===== src/rtl/ex_pkg.sv =====
// Shared types, bundle layout and opcode map for the execute stage.
`ifndef EX_OPCODES_DEFINED
`define EX_OPCODES_DEFINED
`define OP_MOV            5'h00
`define OP_ADD            5'h01
`define OP_SUB            5'h02
`define OP_AND            5'h03
`define OP_OR             5'h04
`define OP_NOT            5'h05
`define OP_CMP            5'h06
`define OP_MULT           5'h07
`define OP_DIV            5'h08
`define OP_OB_CHECK       5'h09
`define OP_VELOCITY_GUARD 5'h0A
`define OP_MOVE_LEFT      5'h0B
`define OP_MOVE_RIGHT     5'h0C
`define OP_STOP           5'h0D
`define OP_CONTINUE       5'h0E
`endif

package ex_pkg;

    localparam int unsigned DATA_W = 16;
    localparam int unsigned IN_W   = 42;
    localparam int unsigned OUT_W  = 29;
    localparam int unsigned ITER   = DATA_W;
    localparam int unsigned RD_W   = 4;
    localparam int unsigned OPC_W  = 5;

    // Input bundle field offsets: {pad, B, A, opcode, rd}
    localparam int unsigned RD_LSB  = 0;
    localparam int unsigned OPC_LSB = RD_LSB + RD_W;
    localparam int unsigned A_LSB   = OPC_LSB + OPC_W;
    localparam int unsigned B_LSB   = A_LSB + DATA_W;
    localparam int unsigned PAD_BIT = IN_W - 1;

    typedef enum logic [1:0] {
        IDLE = 2'd0,
        BUSY = 2'd1,
        OUT  = 2'd2
    } state_t;

    localparam logic [1:0] CMD_LEFT     = 2'b00;
    localparam logic [1:0] CMD_RIGHT    = 2'b01;
    localparam logic [1:0] CMD_STOP     = 2'b10;
    localparam logic [1:0] CMD_CONTINUE = 2'b11;

    // Bit positions inside the {Z,N,C,V} flag nibble
    localparam int unsigned FLAG_V = 0;
    localparam int unsigned FLAG_C = 1;
    localparam int unsigned FLAG_N = 2;
    localparam int unsigned FLAG_Z = 3;

    typedef struct packed {
        logic              illegal;
        logic [1:0]        cmd;
        logic              cmd_valid;
        logic [3:0]        flags;
        logic              wr_en;
        logic [RD_W-1:0]   rd;
        logic [DATA_W-1:0] result;
    } out_bundle_t;

endpackage


===== src/rtl/ex_muldiv_seq.sv =====
// Iterative shift-add multiplier / restoring divider, one bit per cycle.
module ex_muldiv_seq
    import ex_pkg::*;
(
    input  logic                clk,
    input  logic                reset,
    input  logic                start,
    input  logic                is_div,
    input  logic [DATA_W-1:0]   a,
    input  logic [DATA_W-1:0]   b,
    output logic                done,
    output logic [2*DATA_W-1:0] res
);

    localparam int unsigned CNT_W = $clog2(ITER + 1);

    logic                busy_q;
    logic                done_q;
    logic                is_div_q;
    logic [CNT_W-1:0]    cnt_q;
    logic [2*DATA_W-1:0] acc_q;
    logic [2*DATA_W-1:0] mcand_q;
    logic [DATA_W-1:0]   opb_q;

    logic [2*DATA_W-1:0] acc_step;
    logic [DATA_W:0]     rem_sh;
    logic [DATA_W-1:0]   diff;

    // For divide, acc holds {remainder, quotient} and shifts left each step
    always_comb begin
        acc_step = acc_q;
        rem_sh   = acc_q[2*DATA_W-1:DATA_W-1];
        diff     = rem_sh[DATA_W-1:0] - opb_q;
        if (is_div_q) begin
            if (rem_sh >= {1'b0, opb_q}) begin
                acc_step = {diff, acc_q[DATA_W-2:0], 1'b1};
            end else begin
                acc_step = {acc_q[2*DATA_W-2:0], 1'b0};
            end
        end else if (opb_q[0]) begin
            acc_step = acc_q + mcand_q;
        end
    end

    always_ff @(posedge clk) begin
        if (!reset) begin
            busy_q   <= 1'b0;
            done_q   <= 1'b0;
            is_div_q <= 1'b0;
            cnt_q    <= '0;
            acc_q    <= '0;
            mcand_q  <= '0;
            opb_q    <= '0;
        end else if (start) begin
            busy_q   <= 1'b1;
            done_q   <= 1'b0;
            is_div_q <= is_div;
            cnt_q    <= '0;
            acc_q    <= is_div ? {{DATA_W{1'b0}}, a} : '0;
            mcand_q  <= {{DATA_W{1'b0}}, a};
            opb_q    <= b;
        end else if (busy_q) begin
            acc_q   <= acc_step;
            mcand_q <= mcand_q << 1;
            opb_q   <= is_div_q ? opb_q : (opb_q >> 1);
            cnt_q   <= cnt_q + CNT_W'(1);
            if (cnt_q == CNT_W'(ITER - 1)) begin
                busy_q <= 1'b0;
                done_q <= 1'b1;
            end
        end else begin
            done_q <= 1'b0;
        end
    end

    assign done = done_q;
    assign res  = acc_q;

endmodule


===== src/rtl/ex_stage.sv =====
// Execute stage: ALU, compare, robot guards and motor commands between two req/ack handshakes.
module ex_stage
    import ex_pkg::*;
(
    input  logic             clk,
    input  logic             reset,
    input  logic [IN_W-1:0]  in_data,
    input  logic             in_req,
    output logic             in_ack,
    output logic [OUT_W-1:0] out_data,
    output logic             out_req,
    input  logic             out_ack
);

    localparam int unsigned MSB = DATA_W - 1;

    logic [RD_W-1:0]   in_rd;
    logic [OPC_W-1:0]  in_op;
    logic [DATA_W-1:0] in_a;
    logic [DATA_W-1:0] in_b;
    logic              unused_pad;

    assign in_rd      = in_data[RD_LSB +: RD_W];
    assign in_op      = in_data[OPC_LSB +: OPC_W];
    assign in_a       = in_data[A_LSB +: DATA_W];
    assign in_b       = in_data[B_LSB +: DATA_W];
    assign unused_pad = in_data[PAD_BIT];

    state_t          state_q, state_d;
    logic            in_ack_q, in_ack_d;
    logic            out_req_q, out_req_d;
    out_bundle_t     out_q, out_d;
    logic            div_q;
    logic            bz_q;
    logic [RD_W-1:0] rd_q;

    logic                capture;
    logic                is_muldiv;
    logic                md_done;
    logic [2*DATA_W-1:0] md_res;

    function automatic out_bundle_t exec_op(input logic [OPC_W-1:0]  op,
                                            input logic [DATA_W-1:0] a,
                                            input logic [DATA_W-1:0] b,
                                            input logic [RD_W-1:0]   rd);
        out_bundle_t     o;
        logic [DATA_W:0] sum;
        logic            zn;
        o    = '0;
        o.rd = rd;
        zn   = 1'b1;
        sum  = {1'b0, a} + {1'b0, b};
        case (op)
            `OP_MOV: begin
                o.result = a;
                o.wr_en  = 1'b1;
            end
            `OP_ADD: begin
                o.result        = sum[DATA_W-1:0];
                o.wr_en         = 1'b1;
                o.flags[FLAG_C] = sum[DATA_W];
                o.flags[FLAG_V] = (a[MSB] == b[MSB]) && (o.result[MSB] != a[MSB]);
            end
            `OP_SUB, `OP_CMP: begin
                o.result        = a - b;
                o.wr_en         = (op == `OP_SUB);
                o.flags[FLAG_C] = (a < b);
                o.flags[FLAG_V] = (a[MSB] != b[MSB]) && (o.result[MSB] != a[MSB]);
            end
            `OP_AND: begin
                o.result = a & b;
                o.wr_en  = 1'b1;
            end
            `OP_OR: begin
                o.result = a | b;
                o.wr_en  = 1'b1;
            end
            `OP_NOT: begin
                o.result = ~a;
                o.wr_en  = 1'b1;
            end
            `OP_OB_CHECK: begin
                o.result = (a < b) ? DATA_W'(1) : '0;
                o.wr_en  = 1'b1;
            end
            `OP_VELOCITY_GUARD: begin
                o.result        = (a > b) ? b : a;
                o.wr_en         = 1'b1;
                o.flags[FLAG_V] = (a > b);
            end
            `OP_MOVE_LEFT:  begin zn = 1'b0; o.cmd_valid = 1'b1; o.cmd = CMD_LEFT;     end
            `OP_MOVE_RIGHT: begin zn = 1'b0; o.cmd_valid = 1'b1; o.cmd = CMD_RIGHT;    end
            `OP_STOP:       begin zn = 1'b0; o.cmd_valid = 1'b1; o.cmd = CMD_STOP;     end
            `OP_CONTINUE:   begin zn = 1'b0; o.cmd_valid = 1'b1; o.cmd = CMD_CONTINUE; end
            // Iterative ops are finished by the sequencer path, never here
            `OP_MULT, `OP_DIV: zn = 1'b0;
            default: begin
                zn        = 1'b0;
                o.illegal = 1'b1;
            end
        endcase
        if (zn) begin
            o.flags[FLAG_Z] = (o.result == '0);
            o.flags[FLAG_N] = o.result[MSB];
        end
        return o;
    endfunction

    function automatic out_bundle_t muldiv_out(input logic                is_div,
                                               input logic [2*DATA_W-1:0] acc,
                                               input logic                b_zero,
                                               input logic [RD_W-1:0]     rd);
        out_bundle_t o;
        o        = '0;
        o.rd     = rd;
        o.wr_en  = 1'b1;
        o.result = acc[DATA_W-1:0];
        if (is_div) begin
            o.flags[FLAG_V] = b_zero;
        end else begin
            o.flags[FLAG_C] = |acc[2*DATA_W-1:DATA_W];
            o.flags[FLAG_V] = |acc[2*DATA_W-1:DATA_W];
        end
        o.flags[FLAG_Z] = (o.result == '0);
        o.flags[FLAG_N] = o.result[MSB];
        return o;
    endfunction

    assign is_muldiv = (in_op == `OP_MULT) || (in_op == `OP_DIV);

    ex_muldiv_seq u_muldiv (
        .clk    (clk),
        .reset  (reset),
        .start  (capture && is_muldiv),
        .is_div (in_op == `OP_DIV),
        .a      (in_a),
        .b      (in_b),
        .done   (md_done),
        .res    (md_res)
    );

    // Handshake FSM: next state and registered outputs
    always_comb begin
        state_d   = state_q;
        in_ack_d  = 1'b0;
        out_req_d = out_req_q;
        out_d     = out_q;
        capture   = 1'b0;
        case (state_q)
            IDLE: begin
                if (in_req && !in_ack_q) begin
                    capture  = 1'b1;
                    in_ack_d = 1'b1;
                    if (is_muldiv) begin
                        state_d = BUSY;
                    end else begin
                        state_d   = OUT;
                        out_req_d = 1'b1;
                        out_d     = exec_op(in_op, in_a, in_b, in_rd);
                    end
                end
            end
            BUSY: begin
                if (md_done) begin
                    state_d   = OUT;
                    out_req_d = 1'b1;
                    out_d     = muldiv_out(div_q, md_res, bz_q, rd_q);
                end
            end
            OUT: begin
                if (out_ack) begin
                    state_d   = IDLE;
                    out_req_d = 1'b0;
                end
            end
            default: begin
                state_d   = IDLE;
                out_req_d = 1'b0;
            end
        endcase
    end

    always_ff @(posedge clk) begin
        if (!reset) begin
            state_q   <= IDLE;
            in_ack_q  <= 1'b0;
            out_req_q <= 1'b0;
            out_q     <= '0;
            div_q     <= 1'b0;
            bz_q      <= 1'b0;
            rd_q      <= '0;
        end else begin
            state_q   <= state_d;
            in_ack_q  <= in_ack_d;
            out_req_q <= out_req_d;
            out_q     <= out_d;
            if (capture) begin
                div_q <= (in_op == `OP_DIV);
                bz_q  <= (in_b == '0);
                rd_q  <= in_rd;
            end
        end
    end

    assign in_ack   = in_ack_q;
    assign out_req  = out_req_q;
    assign out_data = out_q;

endmodule


===== config.mk =====
export PLATFORM = asap7
export DESIGN_NAME = ex_stage
export DESIGN_NICKNAME = d
export VERILOG_FILES = /design/src/rtl/ex_pkg.sv /design/src/rtl/ex_muldiv_seq.sv /design/src/rtl/ex_stage.sv
export SDC_FILE = /design/constraint.sdc
export NUM_CORES = 1
export LEC_CHECK = 0
export BUFFER_PORTS_ARGS = -buffer_cell BUFx2_ASAP7_75t_R
export CAP_MARGIN = 5
export CORE_UTILIZATION = 40
export CORNER = BC
export CTS_CLUSTER_DIAMETER = 15
export DETAILED_ROUTE_END_ITERATION = 6
export PLACE_DENSITY = 0.68
export SLEW_MARGIN = 0
export SYNTH_ARGS = -nofsm -noshare
export SYNTH_HDL_FRONTEND = slang
export SYNTH_SLANG_ARGS = --single-unit

===== constraint.sdc =====
# times in ps, capacitances in fF
create_clock -name clk -period 360 [get_ports clk]
set_input_delay 54 -clock clk [delete_from_list [all_inputs] [get_ports clk]]
set_output_delay 54 -clock clk [all_outputs]
set_load 3 [all_outputs]

**After elaboration in Yosys (flattened, before gate mapping)**

Index checks and enable logic that the tools add are counted.

- Register bits: 127
- Bits in latches: 0
- RAM bits: 0
- ROM bits: 0
- Bits of input ports: 46
- Output and inout port bits: 31
- Word-level logic and storage cells: 134
- Memories: 0

- Add/sub/neg operators: 5
- Multipliers: 0
- Div/mod/pow operators: 0
- Magnitude comparators: 3
- Equal/unequal tests: 26
- Shift operators: 0
- Mux-type cells: 48
- Bitwise operators: 5
- Reduce and logical (&&, ||, !) cells: 26

Operators by type and width:

| cell | number |
|---|---|
| $mux 16 | 10 |
| $mux 32 | 5 |
| $pmux 16 s8 | 1 |
| $mux 29 | 3 |
| $pmux 29 s2 | 1 |
| $logic_not 16->1 | 3 |
| $eq 5x4->1 const B | 8 |
| $add 32x32->32 | 1 |
| $sub 16x16->16 | 2 |
| $eq 5x3->1 const B | 4 |
| $add 16x16->17 | 1 |
| $ge 17x16->1 | 1 |
| $mux 1 | 17 |
| $and 16x16->16 | 1 |
| $gt 16x16->1 | 1 |
| $lt 16x16->1 | 1 |
| $not 16->16 | 1 |
| $or 16x16->16 | 1 |
| $reduce_or 16->1 | 1 |
| $reduce_or 15->1 | 1 |
| $pmux 3 s4 | 1 |
| $eq 5x2->1 const B | 2 |
| $mux 2 | 5 |
| $reduce_or 9->1 | 1 |
| other kinds (25) | 40 |

**Longest topological paths before layout**

Gate-level depths: netlist (run 1).

- Word-level depth: 11
- Mapped depth: 17
- Gate-level depth less buffers: 17

**By module**

A second synthesis (run 1) with hierarchy kept.

- Cells, all modules: 1681
- Area total of the unflattened synthesis: 197.238 um2

Modules (own cells, without submodules):

| module | times used | cells each | area each (um2) | seq. area each (um2) |
|---|---|---|---|---|
| ex_muldiv_seq | 1 | 1014 | 124.061 | 25.661 |
| ex_stage | 1 | 667 | 73.177 | 11.081 |

**Worst setup path before layout (run 1)**

No wires, ideal clock.

- Path type: input port to flip-flop
- From: input in_data[9]
- To: register out_q, in the netlist out_data[24]
- Library setup time: 15.2 ps
- Arrival: 382.0 ps
- Required time: 344.8 ps
- Path slack: -37.2 ps
- Cell stages on the path: 16
- Path buffers: 2
- Cell sequence: BUFx2 > INVx1 > AND2x2 > FAx1 > OR2x2 > MAJx2 > AND3x2 > OA21x2 > OA21x2 > BUFx6f > AND3x1 > OR4x1 > OR4x1 > OR5x1 > OR5x1 > OAI21x1

- Cells in the longest elaborated chain, start to end: 11
- Elaborated cells on any way between the ends: 18
- Classes of those cells: add/sub: 2; order compare: 2; mux: 10; bitwise: 3; reduce/logical: 1

Ends and longest elaborated chain:

| element | line | source |
|---|---|---|
| start, declared | ex_stage.sv:7 | `input logic [IN_W-1:0] in_data,` |
| $gt 16x16->1 or $lt 16x16->1 (tied branches) | ex_stage.sv:87, ex_stage.sv:83 |  |
| $mux 16 or $mux 1 (tied branches) | ex_stage.sv:87, ex_stage.sv:83 |  |
| $pmux 16 s8 (*) | ex_stage.sv:53 | `case (op)` |
| $mux 16 (*) | ex_stage.sv:154 | `if (is_muldiv) begin` |
| $mux 16 (*) | ex_stage.sv:151 | `if (in_req && !in_ack_q) begin` |
| $mux 16 (*) | ex_stage.sv:149 | `case (state_q)` |
| $logic_not 16->1 (*) | ex_stage.sv:103 | `o.flags[FLAG_Z] = (o.result == '0);` |
| $mux 2 (*) | ex_stage.sv:102 | `if (zn) begin` |
| $mux 29 (*) | ex_stage.sv:154 |  |
| $mux 29 (*) | ex_stage.sv:151 |  |
| $pmux 29 s2 (*) | ex_stage.sv:149 |  |
| end signal, assigned | ex_stage.sv:196 | `out_q <= out_d;` |
| end, declared | ex_stage.sv:32 | `out_bundle_t out_q, out_d;` |

Every way passes the cells marked *; elsewhere a longest branch is shown, timed or not. The select of a mux whose other input is x is not followed.
A chain may end at the register's enable or synchronous reset.

**Worst setup path in the final report (run 1)**

- From: register u_muldiv.opb_q[0]
- To: register u_muldiv.acc_q[30] (netlist: u_muldiv.res[30])

- Cells in the longest elaborated chain, start to end: 5
- Elaborated cells on any way between the ends: 8
- Classes of those cells: add/sub: 1; order compare: 1; mux: 4; reduce/logical: 2

Ends and longest elaborated chain:

| element | line | source |
|---|---|---|
| start, declared | ex_muldiv_seq.sv:23 | `logic [DATA_W-1:0] opb_q;` |
| start signal, assigned | ex_muldiv_seq.sv:65 | `opb_q <= is_div_q ? opb_q : (opb_q >> 1);` |
| $sub 16x16->16 or $ge 17x16->1 (tied branches) | ex_muldiv_seq.sv:33, ex_muldiv_seq.sv:35 |  |
| $mux 32 | ex_muldiv_seq.sv:35 | `if (rem_sh >= {1'b0, opb_q}) begin` |
| $mux 32 | ex_muldiv_seq.sv:34 | `if (is_div_q) begin` |
| $mux 32 | ex_muldiv_seq.sv:62 | `end else if (busy_q) begin` |
| $mux 32 | ex_muldiv_seq.sv:54 | `end else if (start) begin` |
| end signal, assigned | ex_muldiv_seq.sv:59 | `acc_q <= is_div ? {{DATA_W{1'b0}}, a} : '0;` |
| end signal, assigned | ex_muldiv_seq.sv:63 | `acc_q <= acc_step;` |
| end, declared | ex_muldiv_seq.sv:21 | `logic [2*DATA_W-1:0] acc_q;` |

Several ways; a longest one is shown, not always the timed one. The select of a mux whose other input is x is not followed.

==> impl_metrics.env, run 1 <==
export IMPL_crit_arrival_ps=424
export IMPL_drive_above_1_share_pct=44.9
export IMPL_path_clk_slew_ps=10
export IMPL_cts_buffers=17
export IMPL_hp_class="in -> reg"
export IMPL_postLayoutCoreUtil_pct=45.6
export IMPL_max_cap_violations=0
export IMPL_period_share_pct=103
export IMPL_tightestPinTransition_ps=147
export IMPL_drv_slew=0
export IMPL_die_area_sq_um=545
export IMPL_clock_root_buffer="BUFx8"
export IMPL_synth_fa_ha_area_share_pct=4.67
export IMPL_outcome="finished with violations"
export IMPL_io_pins=77
export IMPL_core_sq_um=448
export IMPL_synthSimpleGateAreaFrac_pct=23.9
export IMPL_clock_fmax_mhz=2700
export IMPL_gp_congestion=0.606
export IMPL_tns_ps=-13.5
export IMPL_dr_pass1_iters=4
export IMPL_drt_vias_per_instance=8.31
export IMPL_cp_end_kind="flip-flop"
export IMPL_min_period_ps=371
export IMPL_cts_tree="done"
export IMPL_timing_slew_headroom_pct=54.2
export IMPL_dr_first_iter_drc_count=418
export IMPL_final_area_sq_um=205
export IMPL_ant_nets=0
export IMPL_nNetsFinal=1731
export IMPL_antenna_cells=0
export IMPL_cts_max_path_buffers=2
export IMPL_start_util_pct=40.7
export IMPL_worstPathRequired_ps=414
export IMPL_syn_to_final_growth_pct=12.3
export IMPL_synthCells=1581
export IMPL_vias=15400
export IMPL_power_density_mw_per_mm2=10700
export IMPL_power_mw=2.20
export IMPL_ir_worst_vdd_mv=7.01
export IMPL_worst_hold_slack_ps=17.6
export IMPL_holdBufCountCts=0
export IMPL_clock_latency_ps=61
export IMPL_async_flop_share_pct=0
export IMPL_finalNonFillerCells=1847
export IMPL_wl_per_cell_um=2.57
export IMPL_yosys_cell_types_count=42
export IMPL_hpwlAfterDp_um=3590
export IMPL_crit_chain="INVx1 > AND2x2 > FAx1 > INVx1 > FAx1 > INVx1 > FAx1 > AO21x1 > AO221x1 > AO22x1 > AND5x1 > NOR2x1 > OA211x2 > OR5x1 > AND4x1 > AO21x1 > AO22x1"
export IMPL_violations="negative setup slack"
export IMPL_synth_seq_cells=126
export IMPL_grt_max_degree=104
export IMPL_hold_viol=0
export IMPL_grt_overflow=0
export IMPL_wl_um=4750
export IMPL_chipHeight_um=23.3
export IMPL_startpoint_type="flip-flop"
export IMPL_yosysSeqAreaShare_pct=20.2
export IMPL_dp_cells=1812
export IMPL_fin_ws_ps=-10.7
export IMPL_slowest_delay_ps=39
export IMPL_worst_path_max_delay_cell="DFFHQNx1"
export IMPL_rsz0062_at_grt="yes"
export IMPL_htree_levels=4
export IMPL_port_buffers=75
export IMPL_die_w_um=23.3
export IMPL_drc=0
export IMPL_synth_net_count=1634
export IMPL_synth_compound_area_share_pct=31.6
export IMPL_syn_cell_area_sq_um=182
export IMPL_cts_sinks=126
export IMPL_synth_comb_area_leader="compound AO/OA/AOI/OAI gates"
export IMPL_synthXorXnorAreaFrac_pct=10.5
export IMPL_criticalPathCategory="reg -> reg"
export IMPL_syn_avg_cell_area_sq_um=0.115
export IMPL_placed_area_sq_um=194
export IMPL_rows=78
export IMPL_place_ws_ps=-21.2
export IMPL_grt_pass1_vias=13600
export IMPL_finClkSkew_ps=6.16
export IMPL_yosysWarningCount=1
export IMPL_grt_pass1_wl_um=7210
export IMPL_leakagePower_nw=151
export IMPL_synth_ff_type="DFFHQNx1"
export IMPL_setup_viol=2
export IMPL_path_max_fanout=3
export IMPL_grtUsageTotal_pct=10.4
worst max-delay path, delay by kind of cell, from the launching register on:
kind            cells  cell delay [ps]
compound gates      6              124
buf+inv             3               35
simple gates        5              105
fa+ha+maj           3               58
flops               1               39
Yosys cell counts, types with 2 or more instances:
| library cell | count | area share, % |
|---|---|---|
| AO21x1 | 167 | 8.0 |
| INVx1 | 156 | 3.7 |
| DFFHQNx1 | 126 | 20 |
| BUFx2 | 124 | 5.0 |
| NAND2x1 | 118 | 5.7 |
| OA211x2 | 106 | 6.8 |
| AND2x2 | 90 | 4.3 |
| XNOR2x2 | 73 | 6.4 |
| AND3x1 | 70 | 3.4 |
| OA21x2 | 65 | 3.6 |
| MAJx2 | 54 | 3.9 |
| NOR2x1 | 54 | 2.6 |
| OR2x2 | 49 | 2.4 |
| XOR2x2 | 42 | 3.7 |
| OR3x1 | 32 | 1.5 |
| AO32x1 | 31 | 2.0 |
| AO221x1 | 29 | 2.3 |
| AND4x1 | 24 | 1.3 |
| OAI21x1 | 22 | 1.4 |
| OR4x1 | 19 | 1.1 |
| AO22x1 | 17 | 1.2 |
| OA22x2 | 16 | 1.3 |
| AOI22x1 | 12 | 0.96 |
| AOI211x1 | 10 | 0.96 |
| AOI21x1 | 10 | 0.64 |
| OR5x1 | 10 | 0.64 |
| AND5x1 | 9 | 0.58 |
| FAx1 | 7 | 0.78 |
| AO31x2 | 6 | 0.77 |
| BUFx3 | 6 | 0.29 |
| OA31x2 | 5 | 0.60 |
| NAND3x1 | 4 | 0.35 |
| OAI22x1 | 4 | 0.32 |
| XNOR2x1 | 4 | 0.38 |
| AOI221x1 | 2 | 0.22 |
| BUFx6f | 2 | 0.16 |
repair_timing:
item,CTS,global route
pin swaps,8,3
setup buffers,2,1
gates resized for setup,0,1
endpoints found under the setup margin,2,3
hold endpoints to repair,0,0
routing by layer:
layer / wire length, um / vias to the layer above / track usage [%]
M5: 84 / 0 / 1.57
M1: - / 5760 / -
M4: 619 / 123 / 3.34
M2: 1820 / 8376 / 25.4
M7: 0 / - / 0
M6: 0 / 0 / 0
M3: 2230 / 1096 / 20.3
registers in the layout, summed over array words and instances (netlist names):
| name | cells |
|---|---|
| out_data | 28 |
| u_muldiv.opb_q | 16 |
| u_muldiv.done | 1 |
| u_muldiv.res | 32 |
| state_q | 2 |
| u_muldiv.mcand_q | 32 |
| in_ack | 1 |
| u_muldiv.is_div_q | 1 |
| out_req | 1 |
| u_muldiv.cnt_q | 5 |
| div_q | 1 |
| rd_q | 4 |
| u_muldiv.busy_q | 1 |
| bz_q | 1 |
layout by cell type, fill, tap and decap left out, drive strengths merged, types with 17 or more instances in the layout:
cell type and instances:
AO22 17, AND4 24, MAJ 54, AO32 31
INV 159, XOR2 42, AND2 90, BUF 240
XNOR2 77, OAI21 22, NOR2 54, AO21 167
AND3 71, OR4 19, OR2 49, OA211 106
AO221 30, OR3 32, OA21 65, DFFHQN 126
NAND2 118
worst paths after layout:
path | cells after the start | start | slack (ps) | endpoint
worst max register to register | 17 | u_muldiv.opb_q[0] | -11 | u_muldiv.res[30]
worst max-delay path | 17 | u_muldiv.opb_q[0] | -11 | u_muldiv.res[30]
worst min-delay path | 2 | in_data[2] | 18 | rd_q[2]
worst min register to register | 1 | u_muldiv.done | 45 | u_muldiv.done
cell type report:
class	count	area [sq um]
clock buffers	29	9.42
clock inverters	3	0.292
fillers	2173	244
inverters	156	6.90
multi-input cells	1166	129
flip-flops and latches	126	36.8
well taps	156	4.55
repair buffers	211	17.7
kinds of logic (layout without fill, tap and decap cells):
group / count (synthesis) / in the layout
AOI/OAI and AO/OA: 506 / 506
buffers and inverters: 289 / 399
xor gates and xnor gates: 119 / 119
DFF: 126 / 126
and+or+nand+nor: 480 / 480
adders and majority gates: 61 / 61
where the power goes:
part	total (mW)	internal (mW)	switching, mW	leakage (nW)
sequential	0.575	0.560	0.0150	20.7
clock	1.06	0.768	0.287	9.80
combinational	0.565	0.293	0.272	120
(Power assumes the default switching activity.)
==> run 2: changes to the inputs <==
- SYNTH_HIERARCHICAL: not set -> 1
- SYNTH_MINIMUM_KEEP_SIZE: not set -> 0
==> impl_metrics.env, run 2 <==
export IMPL_grt_max_degree=93
export IMPL_fin_ws_ps=0.00286
export IMPL_dp_cells=1894
export IMPL_drive_above_1_share_pct=45.2
export IMPL_mostFrequentLayoutCells="156 x AO21x1, 144 x INVx1, 127 x NAND2x1"
export IMPL_vias=16400
export IMPL_cp_end_kind="flip-flop"
export IMPL_m2_length_um=1940
export IMPL_drv_slew=0
export IMPL_regArea_sq_um=36.7
export IMPL_swShare_pct=30.4
export IMPL_startpoint_type="primary input"
export IMPL_dr_first_iter_drc_count=447
export IMPL_synthCells=1681
export IMPL_p_int_mw=1.48
export IMPL_leakagePower_nw=159
export IMPL_wl_m3_um=2520
export IMPL_p_sw_uw=645
export IMPL_criticalPathCategory="in -> reg"
export IMPL_htree_levels=4
export IMPL_grtUsageTotal_pct=10.6
export IMPL_core_sq_um=484
export IMPL_chipHeight_um=24.2
export IMPL_yosysMostFrequentCell="AO21x1"
export IMPL_clock_root_buffer="BUFx8"
export IMPL_finClkSkew_ps=7.18
export IMPL_comb_power_share_pct=29.9
export IMPL_dr_pass1_iters=4
export IMPL_dr_max_layer_used="M5"
export IMPL_worst_hold_slack_ps=13.4
export IMPL_layout_commonest_cell="AO21x1"
export IMPL_rsz0062_at_grt="yes"
export IMPL_die_w_um=24.2
export IMPL_port_buffers=75
export IMPL_wl_um=5240
export IMPL_ant_nets=0
export IMPL_syn_cell_area_sq_um=197
export IMPL_hp_class="in -> reg"
export IMPL_syn_avg_cell_area_sq_um=0.117
export IMPL_nNetsFinal=1808
export IMPL_cts_max_path_buffers=2
export IMPL_die_area_sq_um=586
export IMPL_synth_seq_cells=126
export IMPL_gp_congestion=0.585
export IMPL_path_max_fanout=2
export IMPL_syn_to_final_growth_pct=9.05
export IMPL_yosysSeqAreaShare_pct=18.6
export IMPL_finalNonFillerCells=1931
export IMPL_synth_top_cell_area_share_pct=18.6
export IMPL_timing_slew_headroom_pct=59.1
export IMPL_tns_ps=0
export IMPL_grt_overflow=0
export IMPL_cts_tree="done"
export IMPL_io_pins=77
export IMPL_cts_buffers=17
export IMPL_synth_ff_type="DFFHQNx1"
export IMPL_place_ws_ps=-86.6
export IMPL_hold_viol=0
export IMPL_clock_fmax_mhz=2780
export IMPL_tightestPinTransition_ps=131
export IMPL_synth_net_count=1733
export IMPL_holdBufCountCts=0
export IMPL_yosysWarningCount=33
export IMPL_grt_pass1_wl_um=7840
export IMPL_seq_power_share_pct=28.4
export IMPL_r2r_start="u_muldiv/res[16]"
export IMPL_period_share_pct=100
export IMPL_drc=0
export IMPL_route_m4_wl_um=606
export IMPL_multiInputGateArea_sq_um=141
export IMPL_clock_latency_ps=63
export IMPL_min_period_ps=360
export IMPL_setup_viol=0
export IMPL_power_density_mw_per_mm2=9880
export IMPL_cts_sinks=126
export IMPL_crit_arrival_ps=411
export IMPL_cp_startpoint="in_data[9]"
export IMPL_drt_vias_per_instance=8.48
export IMPL_hpwlAfterDp_um=4090
export IMPL_worstPathRequired_ps=411
export IMPL_start_util_pct=40.7
export IMPL_hp_start="in_data[2]"
export IMPL_path_clk_slew_ps=10
export IMPL_pwr_share_clk_pct=41.7
export IMPL_outcome="finished clean"
export IMPL_grt_pass1_vias=14500
export IMPL_wl_per_cell_um=2.71
export IMPL_ir_worst_vdd_mv=5.91
export IMPL_synth_top_cell_by_area="DFFHQNx1"
export IMPL_synth_area_leaders="DFFHQNx1 19%, AO21x1 7.0%, OA211x2 6.7%"
export IMPL_rows=81
export IMPL_antenna_cells=0
export IMPL_fillCellCount=2361
export IMPL_async_flop_share_pct=0
export IMPL_max_cap_violations=0
export IMPL_synthTopCellsByCount="157 x AO21x1, 144 x INVx1, 127 x NAND2x1"
export IMPL_rrSetupSlack_ps=40
export IMPL_yosys_cell_types_count=53
export IMPL_postLayoutCoreUtil_pct=44.4
==> run 2: power groups by stage <==
stage | clock, mW | sequential (mW) | combinational [mW]
after floorplan | 0 | 0.608 | 0.535
after global placement | 0 | 0.619 | 0.623
after detailed placement | 0 | 0.619 | 0.626
after CTS | 0.888 | 0.604 | 0.631
after global routing | 0.910 | 0.605 | 0.657
final | 0.886 | 0.604 | 0.636
==> run 2: metal layers <==
metal | vias up | global-route usage, %
M7 | - | 0
M6 | 0 | 0
M5 | 0 | 2.74
M4 | 132 | 3.55
M3 | 1075 | 21.2
M2 | 9045 | 24.2
M1 | 6126 | -
==> run 2: area by class of cell <==
| class | count | share of cell area [%] |
|---|---|---|
| clock buffer | 22 | 3.24 |
| multi-input combinational | 1252 | 65.6 |
| timing repair buffer | 200 | 7.75 |
| tap | 162 | 2.20 |
| sequential | 126 | 17.1 |
| inverter | 159 | 3.43 |
| clock inverter | 10 | 0.664 |
==> run 2: final timing paths <==
| check | endpoint | cells past startpoint |
|---|---|---|
| min reg2reg | out_data[18] | 1 |
| max | out_data[15] | 20 |
| min | rd_q[2] | 2 |
| max reg2reg | u_muldiv/res[17] | 9 |
==> run 2: cell families after synthesis <==
kind of cell	synth area share [%]
buffers and inverters	9.83
DFF	18.6
and+or+nand+nor	26.3
xor gates and xnor gates	10.4
AOI/OAI and AO/OA	30.7
adders and majority gates	4.15
==> run 2: timing repair <==
item / CTS / global route
resized for setup: 4 / 0
pin swaps: 9 / 3
endpoints found under the hold margin: 0 / 0
setup buffers: 4 / 1
endpoints found under the setup margin: 2 / 1
==> run 2: worst max-delay path: stages <==
cell and delay [ps]:
BUFx3 11, AND2x4 14, FAx1 15, INVx1 16, FAx1 24, INVx1 9, MAJx2 20, MAJx2 20
AO21x2 19, AO221x1 23, NAND2x1 13, MAJx2 19, MAJx2 20, FAx1 26, AO22x1 21, AO221x1 21
AO21x1 18, OA21x2 17, AO21x1 15, AND2x2 14
==> run 2: metrics by stage <==
step / total power [mW] / instance area, sq um
final: 2.13 / 215
after global routing: 2.17 / 215
after CTS: 2.12 / 215
after detailed placement: 1.25 / 206
after global placement: 1.24 / 206
after floorplan: 1.14 / 198
==> run 3: changes to the inputs <==
- GPL_TIMING_DRIVEN: not set -> 0
==> impl_metrics.env, run 3 (synthesis results as in run 2) <==
export IMPL_start_util_pct=40.7
export IMPL_hpwlAfterDp_um=4290
export IMPL_power_density_mw_per_mm2=10200
export IMPL_vias=16500
export IMPL_crit_arrival_ps=426
export IMPL_io_pins=77
export IMPL_cts_sinks=126
export IMPL_setup_viol=1
export IMPL_gp_congestion=0.616
export IMPL_antenna_cells=0
export IMPL_worst_hold_slack_ps=16.6
export IMPL_rows=81
export IMPL_leakagePower_nw=163
export IMPL_rsz0062_at_grt="yes"
export IMPL_ir_worst_vdd_mv=4.71
export IMPL_drc=0
export IMPL_max_cap_violations=0
export IMPL_worstReg2RegEnd="u_muldiv/res[16]"
export IMPL_regArea_sq_um=36.7
export IMPL_cts_buffers=17
export IMPL_drv_slew=0
export IMPL_drive_above_1_share_pct=46.0
export IMPL_dr_pass1_iters=6
export IMPL_hp_start="in_data[3]"
export IMPL_clock_fmax_mhz=2660
export IMPL_wl_um=5430
export IMPL_violations="negative setup slack"
export IMPL_ant_nets=0
export IMPL_core_sq_um=484
export IMPL_cp_end_kind="flip-flop"
export IMPL_fin_ws_ps=-16.4
export IMPL_power_mw=2.21
export IMPL_htree_levels=4
export IMPL_grt_pass1_vias=14500
export IMPL_grt_overflow=0
export IMPL_cts_tree="done"
export IMPL_startpoint_type="primary input"
export IMPL_dr_first_iter_drc_count=443
export IMPL_place_ws_ps=-118
export IMPL_path_clk_slew_ps=10
export IMPL_rrSetupSlack_ps=29
export IMPL_period_share_pct=105
export IMPL_grtUsageTotal_pct=10.9
export IMPL_multiInputGateArea_sq_um=141
export IMPL_fillCellCount=2371
export IMPL_r2r_start="state_q[1]"
export IMPL_postLayoutCoreUtil_pct=44.9
export IMPL_wl_per_cell_um=2.78
export IMPL_drt_vias_per_instance=8.44
export IMPL_cts_max_path_buffers=2
export IMPL_mostFrequentLayoutCells="186 x BUFx2, 156 x AO21x1, 144 x INVx1"
export IMPL_criticalPathCategory="in -> reg"
export IMPL_port_buffers=75
export IMPL_hold_viol=0
export IMPL_hp_class="in -> reg"
export IMPL_die_area_sq_um=586
export IMPL_clock_latency_ps=61
export IMPL_die_w_um=24.2
export IMPL_holdBufCountCts=0
export IMPL_hold_depth=2
export IMPL_tns_ps=-16.4
export IMPL_finClkSkew_ps=5.73
export IMPL_grt_max_degree=17
export IMPL_path_max_fanout=6
export IMPL_worstHoldEndpoint="rd_q[3]"
export IMPL_nNetsFinal=1834
export IMPL_tightestPinTransition_ps=75.5
export IMPL_timing_slew_headroom_pct=76.4
export IMPL_worstPathRequired_ps=410
export IMPL_syn_to_final_growth_pct=10.1
export IMPL_clock_root_buffer="BUFx8"
export IMPL_min_period_ps=376
export IMPL_outcome="finished with violations"
export IMPL_chipHeight_um=24.2
export IMPL_grt_pass1_wl_um=8060
export IMPL_r2r_cells=10
export IMPL_layout_commonest_cell="BUFx2"
run 3: through the flow:
step	cell area [sq um]	instances
detailed placement	208	1918
CTS	217	1957
global route	217	1957
finish	217	1957
floorplan	198	1681
global placement	208	1918
run 3: area by class of cell:
type	instances	share of cell area (%)
tap	162	2.17
multi-input combinational	1252	65.0
timing repair buffer	83	2.97
inverter	159	3.40
sequential	126	16.9
clock inverter	2	0.0671
clock buffer	30	4.00
buffer	143	5.50
run 3: how the worst max path moves through the flow:
| stage | startpoint | endpoint | cells after the start | slack [ps] |
|---|---|---|---|---|
| 3_5_place_dp | in_data[25] | out_data[15] | 21 | -118 |
| 4_1_cts | in_data[25] | out_data[15] | 20 | -12 |
| 2_1_floorplan | in_data[25] | out_data[15] | 20 | -66 |
| 6_report | in_data[25] | out_data[15] | 20 | -16 |
| 3_3_place_gp | in_data[25] | out_data[15] | 21 | -116 |
| 5_1_grt | in_data[25] | out_data[15] | 20 | -24 |
run 3: power by group:
group          switching [mW]  internal, mW  leakage (nW)
sequential             0.0179         0.578          20.7
combinational           0.328         0.320           134
clock                   0.271         0.694          8.78
run 3: per-layer routing:
layer / GRT usage, % / routed length [um]
M2: 26.1 / 2120
M3: 22.5 / 2670
M4: 2.49 / 551
M6: 0 / 0
M7: 0 / 0
M5: 1.80 / 95
run 3: timing repair:
| action | 4_1_cts | 5_1_grt |
|---|---|---|
| pin swaps | 8 | 1 |
| endpoints found under the setup margin | 3 | 2 |
| resized for setup | 9 | 0 |
| setup buffers | 8 | 0 |
run 3: critical path, cell delays in order:
cell     delay, ps
BUFx12f         11
AND2x4          16
FAx1            15
INVx1           15
FAx1            24
INVx1           11
MAJx2           21
MAJx2           20
AO21x2          20
AO221x1         24
NAND2x1         14
MAJx2           19
MAJx2           20
FAx1            26
AO22x1          22
AO221x1         22
AO21x1          19
OA21x2          19
AO21x1          15
AND2x2          13
